<file path="src/rtl/mips_pkg.sv">
// Shared definitions for the MIPS core front end.
// Holds the fetch FSM state encoding and the fetch width and reset constants.
package mips_pkg;

    localparam int          INSTR_W          = 32;
    localparam logic [31:0] RESET_PC_DEFAULT = 32'h0040_0000;

    typedef enum logic [1:0] {
        IDLE  = 2'd0,
        REQ   = 2'd1,
        HOLD  = 2'd2,
        FLUSH = 2'd3
    } fetch_state_t;

endpackage

</file>
<file path="src/rtl/pc_fetch_ctrl.sv">
// Instruction-fetch controller: owns the PC, runs the imem req/ack handshake
// and registers one fetched instruction at a time for decode.
module pc_fetch_ctrl
    import mips_pkg::*;
#(
    parameter logic [31:0] RESET_PC = RESET_PC_DEFAULT
) (
    input  logic                clk,
    input  logic                rst_n,
    output logic [31:0]         pc_o,
    input  logic [31:0]         seq_pc_i,
    input  logic                redirect_valid,
    input  logic [31:0]         redirect_pc,
    input  logic                stall,
    output logic                imem_req,
    output logic [31:0]         imem_addr,
    input  logic                imem_ack,
    input  logic [INSTR_W-1:0]  imem_rdata,
    output logic                if_valid,
    output logic [INSTR_W-1:0]  if_instr,
    output logic [31:0]         if_pc
);

    fetch_state_t       state_q, state_d;
    logic [31:0]        pc_q, pc_d;
    logic [31:0]        pending_pc_q, pending_pc_d;
    logic               if_valid_q, if_valid_d;
    logic [INSTR_W-1:0] if_instr_q, if_instr_d;
    logic [31:0]        if_pc_q, if_pc_d;
    logic [31:0]        redir_pc;

    assign redir_pc = redirect_pc & 32'hFFFF_FFFC;

    always_comb begin
        state_d      = state_q;
        pc_d         = pc_q;
        pending_pc_d = pending_pc_q;
        if_valid_d   = if_valid_q;
        if_instr_d   = if_instr_q;
        if_pc_d      = if_pc_q;
        case (state_q)
            IDLE: state_d = REQ;
            REQ: begin
                if (imem_ack) begin
                    if (redirect_valid) begin
                        pc_d = redir_pc;
                    end else begin
                        if_instr_d = imem_rdata;
                        if_pc_d    = pc_q;
                        if_valid_d = 1'b1;
                        pc_d       = seq_pc_i;
                        state_d    = HOLD;
                    end
                end else if (redirect_valid) begin
                    pending_pc_d = redir_pc;
                    state_d      = FLUSH;
                end
            end
            // The outstanding read is dead; wait for its ack before re-issuing.
            FLUSH: begin
                if (redirect_valid) pending_pc_d = redir_pc;
                if (imem_ack) begin
                    pc_d    = redirect_valid ? redir_pc : pending_pc_q;
                    state_d = REQ;
                end
            end
            HOLD: begin
                if (redirect_valid) begin
                    if_valid_d = 1'b0;
                    pc_d       = redir_pc;
                    state_d    = REQ;
                end else if (!stall) begin
                    if_valid_d = 1'b0;
                    state_d    = REQ;
                end
            end
            default: state_d = IDLE;
        endcase
    end

    always_ff @(posedge clk) begin
        if (!rst_n) begin
            state_q      <= IDLE;
            pc_q         <= RESET_PC;
            pending_pc_q <= '0;
            if_valid_q   <= 1'b0;
            if_instr_q   <= '0;
            if_pc_q      <= '0;
        end else begin
            state_q      <= state_d;
            pc_q         <= pc_d;
            pending_pc_q <= pending_pc_d;
            if_valid_q   <= if_valid_d;
            if_instr_q   <= if_instr_d;
            if_pc_q      <= if_pc_d;
        end
    end

    assign pc_o      = pc_q;
    assign imem_req  = (state_q == REQ) || (state_q == FLUSH);
    assign imem_addr = pc_q;
    assign if_valid  = if_valid_q;
    assign if_instr  = if_instr_q;
    assign if_pc     = if_pc_q;

endmodule
</file>
<file path="config.mk">
export PLATFORM = asap7
export DESIGN_NAME = pc_fetch_ctrl
export DESIGN_NICKNAME = d
export VERILOG_FILES = /design/src/rtl/mips_pkg.sv /design/src/rtl/pc_fetch_ctrl.sv
export SDC_FILE = /design/constraint.sdc
export NUM_CORES = 1
export LEC_CHECK = 0
export BUFFER_PORTS_ARGS = -buffer_cell BUFx3_ASAP7_75t_R
export CORE_UTILIZATION = 50
export CORNER = WC
export CTS_BUF_LIST = BUFx2_ASAP7_75t_R
export CTS_CLUSTER_DIAMETER = 25
export CTS_CLUSTER_SIZE = 25
export DETAILED_ROUTE_END_ITERATION = 16
export HOLD_SLACK_MARGIN = 2.0
export PLACE_DENSITY = 0.8
export REMOVE_ABC_BUFFERS = 1
export SYNTH_ARGS = -nofsm -noshare
export SYNTH_HDL_FRONTEND = slang
export SYNTH_SLANG_ARGS = --single-unit
</file>
<file path="constraint.sdc">
# times in ps, capacitances in fF
create_clock -name clk -period 420 [get_ports clk]
set_input_delay 21 -clock clk [delete_from_list [all_inputs] [get_ports clk]]
set_output_delay 21 -clock clk [all_outputs]
set_load 2 [all_outputs]
</file>
# Yosys cells after proc, flatten, opt, wreduce, memory -nomap -nowiden
# Index checks and enable logic that the tools add are counted.
# word_totals
input_bits	101
word_cells	48
out_inout_bits	130
reg_bits	131
# op_classes
bitwise_logic	1
muxes	20
n_reduce_logical	10
n_eq_ne	11
# ops
operator	count
32-bit 2-to-1 mux	6
32-bit case mux with 3 select lines	1
32-bit case mux with 2 select lines	1
2-bit 2-to-1 mux	6
4-bit AND reduction	3
2-bit != test (second input constant)	5
3-bit != test (second input constant)	3
2-bit case mux with 4 select lines	1
2-bit equality test (second input constant)	2
1-bit 2-to-1 mux	4
2-bit nonzero test	2
3-bit AND reduction	1
3-bit nonzero test	1
2-bit by 1-bit equality test with 1-bit output (second input constant)	1
2-bit logical NOT	1
1-bit case mux with 2 select lines	1
2-bit AND reduction	1
1-bit logical OR	1
1-bit NOT	1

# Logic depth before layout (Yosys ltp)
# depth
depth_word	3
depth_mapped	8
depth_no_buf	4

# Least setup slack after synthesis
# Ideal clock, no wire load.
# synth_path
path_type	register to register
startpoint	register state_q[1]
endpoint	register if_pc_q[29] (netlist: if_pc[29])
t_required_ps	392.7
setup_slack_ps	22.3
setup_ps	27.3
t_arrival_ps	370.4
stages_incl_launch_ff	9
synth_period_minus_slack_ps	397.7
n_path_buf	4
cell_sequence	DFFHQNx1 > INVx2 > OR4x1 > BUFx3 > BUFx12f > BUFx12f > NAND2x1 > OA211x2 > BUFx3
# synth_between
elab_chain_cells	2
# synth_rtl
item	line	source
start: declaration	pc_fetch_ctrl.sv:24	fetch_state_t state_q, state_d;
start signal: assignment	pc_fetch_ctrl.sv:90	state_q <= state_d;
2-bit by 1-bit equality test with 1-bit output	pc_fetch_ctrl.sv:41	case (state_q)
3-bit AND reduction (no source line)	--	
end signal: assignment	pc_fetch_ctrl.sv:95	if_pc_q <= if_pc_d;
end: declaration	pc_fetch_ctrl.sv:29	logic [31:0] if_pc_q, if_pc_d;
# No other way between the ends.
# A chain may end at the register's enable or synchronous reset.

# Worst setup path after layout
# layout_path
startpoint	register state_q[0]
endpoint	register if_instr_q[28] (netlist: if_instr[28])
# layout_between
elab_chain_cells	2
# layout_rtl
item	line	source
2-bit by 1-bit equality test with 1-bit output	pc_fetch_ctrl.sv:41	
3-bit AND reduction (no source line)	--	
end signal: assignment	pc_fetch_ctrl.sv:94	if_instr_q <= if_instr_d;
end: declaration	pc_fetch_ctrl.sv:28	logic [INSTR_W-1:0] if_instr_q, if_instr_d;
# No other way between the ends.

==> metrics.md <==
| Metric | Value |
|---|---|
| Outcome | complete, no violations |
| Tcrit/Tclk final | 95.9% |
| Worst setup EP type | register |
| Most frequent cells in the layout | BUFx2 (377), BUFx3 (237), INVx1 (132), DFFHQNx1 (131), NAND2x1 (102) |
| Clock power frac | 23.4% |
| Hold EP | imem_addr[20] |
| Max Transition Viols Final | 0 |
| Port Buffers | 228 |
| Vias in the first global route | 7485 |
| First-pass detailed-route iteration total | 4 |
| # IOs | 231 |
| Worst Path Buf+Inv | 3 |
| Area of the mapped netlist | 98.3 µm² |
| RR Endpoint | if_instr[28] |
| Sequential power share | 48.3% |
| Seq/Total Area, Yosys | 38.8% |
| CTS tree | done |
| Starting Density | 51.1% |
| Final core occ | 69.4% |
| DRC | 0 |
| Post-route ant nets | 0 |
| Hold_sp | redirect_pc[20] |
| Setup crit start kind | register |
| Die width | 16.0 µm |
| Clock sinks | 131 |
| Floorplan die area | 257 µm² |
| Crit path arrival time | 507 ps |
| Clock Latency Late Sink | 128 ps |
| GRT Residual Overflow | 0 |
| Max VDD drop | 1.82 mV |
| Antenna Cells | 0 |
| Routability cong. | 0.541 |
| Internal power | 0.469 mW |
| # fillers | 868 |
| Syn avg cell area | 0.120 µm² |
| Hold Crit Depth | 5 |
| CP cell instances | OR4x1 -> BUFx6f -> BUFx6f -> NAND2x1 -> OA211x2 -> BUFx2 |
| Total power | 0.675 mW |
| Critical Path RT | 525 ps |
| Worst slew pin tran | 159 ps |
| Core Region | 193 µm² |
| Nets | 1333 |
| CP max stage delay | 128 ps |
| CP top delay family | flip-flops |
| Setup ws final | 17.3 ps |
| Fraction of final layout cells sized beyond drive strength 1 | 64.1% |
| Synth area leader | DFFHQNx1 |
| Total Wirelength | 2.60 mm |
| Clock buffer depth | 2 |
| Maximum capacitance violations | 0 |
| Clock skew | 11.2 ps |
| RSZ-0062 raised after global routing | false |
| Clk pin slew, worst setup/hold paths | 57 ps |
| Netlist cell types | 26 |
| F_max | 2480 MHz |
| Combinational Power Share | 28.3% |
| Post-Syn Instances | 819 |
| Hold Path Class | in2reg |
| Kind of critical path | reg2reg |
| Sw power | 0.204 mW |
| Setup TNS Final | 0 ps |
| Synth top area share | 38.8% |
| Layout area overhead | 35.9% |
| Sw Share | 30.3% |
| Number of standard cells in the final layout excluding fillers | 1346 |
| Dpl cells | 966 |
| Slowest-stage cell, CP | DFFHQNx1 |
| Inserted Clock Buffers | 17 |
| Hpwl dp | 1.46 mm |
| Chip height | 16.0 µm |
| Final hold vios | 0 |
| Ranking of synthesized cells by area | DFFHQNx1 (39%), OA211x2 (11%), NAND2x1 (9.1%) |
| Pwr Density | 5050 nW/µm² |
| Pre-CTS setup slack | 34.7 ps |
| Setup slack, reg-to-reg | 17 ps |
| Most used cell, CP | BUFx6f |
| Seq cells post-synth | 131 |
| GR Util All Layers | 10.8% |
| Reg2Reg Launch Point | state_q[0] |
| Setup violations, final | 0 |
| R2r worst-path depth | 6 |
| DR WL/cell | 1.93 µm |
| FP Rows | 51 |
| Commonest non-fill, non-tap cell in the layout | BUFx2 |
| Clk root buf | BUFx2 |
| Leak | 1910 nW |
| Crit Path Max Fanout | 17 |
| Yosys warns | 1 |
| Min cycle time layout | 403 ps |
| Largest net degree at the start of global routing | 66 |
| Vias per cell | 6.45 |
| Relative slew slack | 50.2% |
| Vias | 8683 |
| DRT iter0 DRCs | 188 |
| Global-route wire length before repair | 3.65 mm |
| CTS H-tree depth | 4 |
cell usage after synthesis:
cell type and count:
AO32x1 29, OA211x2 95, OAI22x1 2, AO221x1 1
OR2x2 2, AND4x1 1, AND2x2 2, OAI21x1 1
OA22x2 29, OR5x1 1, BUFx3 76, INVx2 1
INVx1 133, BUFx2 121, AND3x1 4, INVx4 1
OR3x1 33, AOI21x1 2, BUFx6f 9, DFFHQNx1 131
AOI211x1 1, BUFx12f 5, AO21x1 5, NAND2x1 102
OR4x1 1, OA21x2 31
sequential cells by signal, summed over array words and instances, names as in the netlist:
name          cells
pending_pc_q     32
if_instr         32
if_valid          1
imem_addr        32
if_pc            32
state_q           2
routing by layer:
| layer | routed length, µm | global-route usage, % |
|---|---|---|
| M7 | 0 | 0 |
| M6 | 0 | 0 |
| M4 | 279 | 4.67 |
| M3 | 1320 | 20.9 |
| M5 | 87 | 3.36 |
| M2 | 914 | 24.1 |
worst min-delay path: stages:
cell,delay [ps]
BUFx2,23
BUFx3,25
BUFx2,29
OA21x2,36
AO32x1,36
what timing repair did:
action                     in CTS  in global routing
gates resized for setup         0                  0
setup endpoints to repair       0                 35
hold buffers                  200                147
setup buffers                   0                  2
hold endpoints to repair       99                 73
metrics by stage:
stage / hold slack (ps) / instance area, µm²
final: 14.0 / 134
after global routing: 1.50 / 134
after CTS: -53.2 / 123
after detailed placement: 75.1 / 106
after global placement: 74.8 / 106
after floorplan: 24.9 / 80.2
cell type report:
class | count | area, µm² | share of cell area (%)
repair buffers | 605 | 48.1 | 36.0
flip-flops and latches | 131 | 38.2 | 28.6
multi-input cells | 342 | 36.1 | 27.0
inverters | 135 | 5.98 | 4.47
well taps | 102 | 2.97 | 2.22
clock buffers | 17 | 1.24 | 0.927
clock inverters | 14 | 1.09 | 0.818
power by group through the flow:
| stage | Combinational, mW | Sequential (mW) | Clock [mW] |
|---|---|---|---|
| 3_5_place_dp | 0.142 | 0.338 | 0 |
| 4_1_cts | 0.168 | 0.326 | 0.159 |
| 5_1_grt | 0.199 | 0.327 | 0.169 |
| 2_1_floorplan | 0.0859 | 0.337 | 0 |
| 3_3_place_gp | 0.141 | 0.338 | 0 |
| 6_report | 0.191 | 0.326 | 0.158 |
cell families after synthesis:
logic type,after synthesis,share of synthesized area [%]
compound gates,196,23.6
flops,131,38.8
buf+inv,346,24.5
simple gates,146,13.0
worst max-delay path by stage:
| stage | startpoint | to | cells after the start |
|---|---|---|---|
| 2_1_floorplan | state_q[1] | if_valid | 3 |
| 5_1_grt | state_q[1] | pending_pc_q[6] | 6 |
| 3_5_place_dp | state_q[1] | if_instr[10] | 6 |
| 3_3_place_gp | state_q[1] | if_instr[10] | 6 |
| 4_1_cts | state_q[1] | if_instr[3] | 7 |
| 6_report | state_q[0] | if_instr[28] | 6 |
Power figures use the tool's default switching activity.
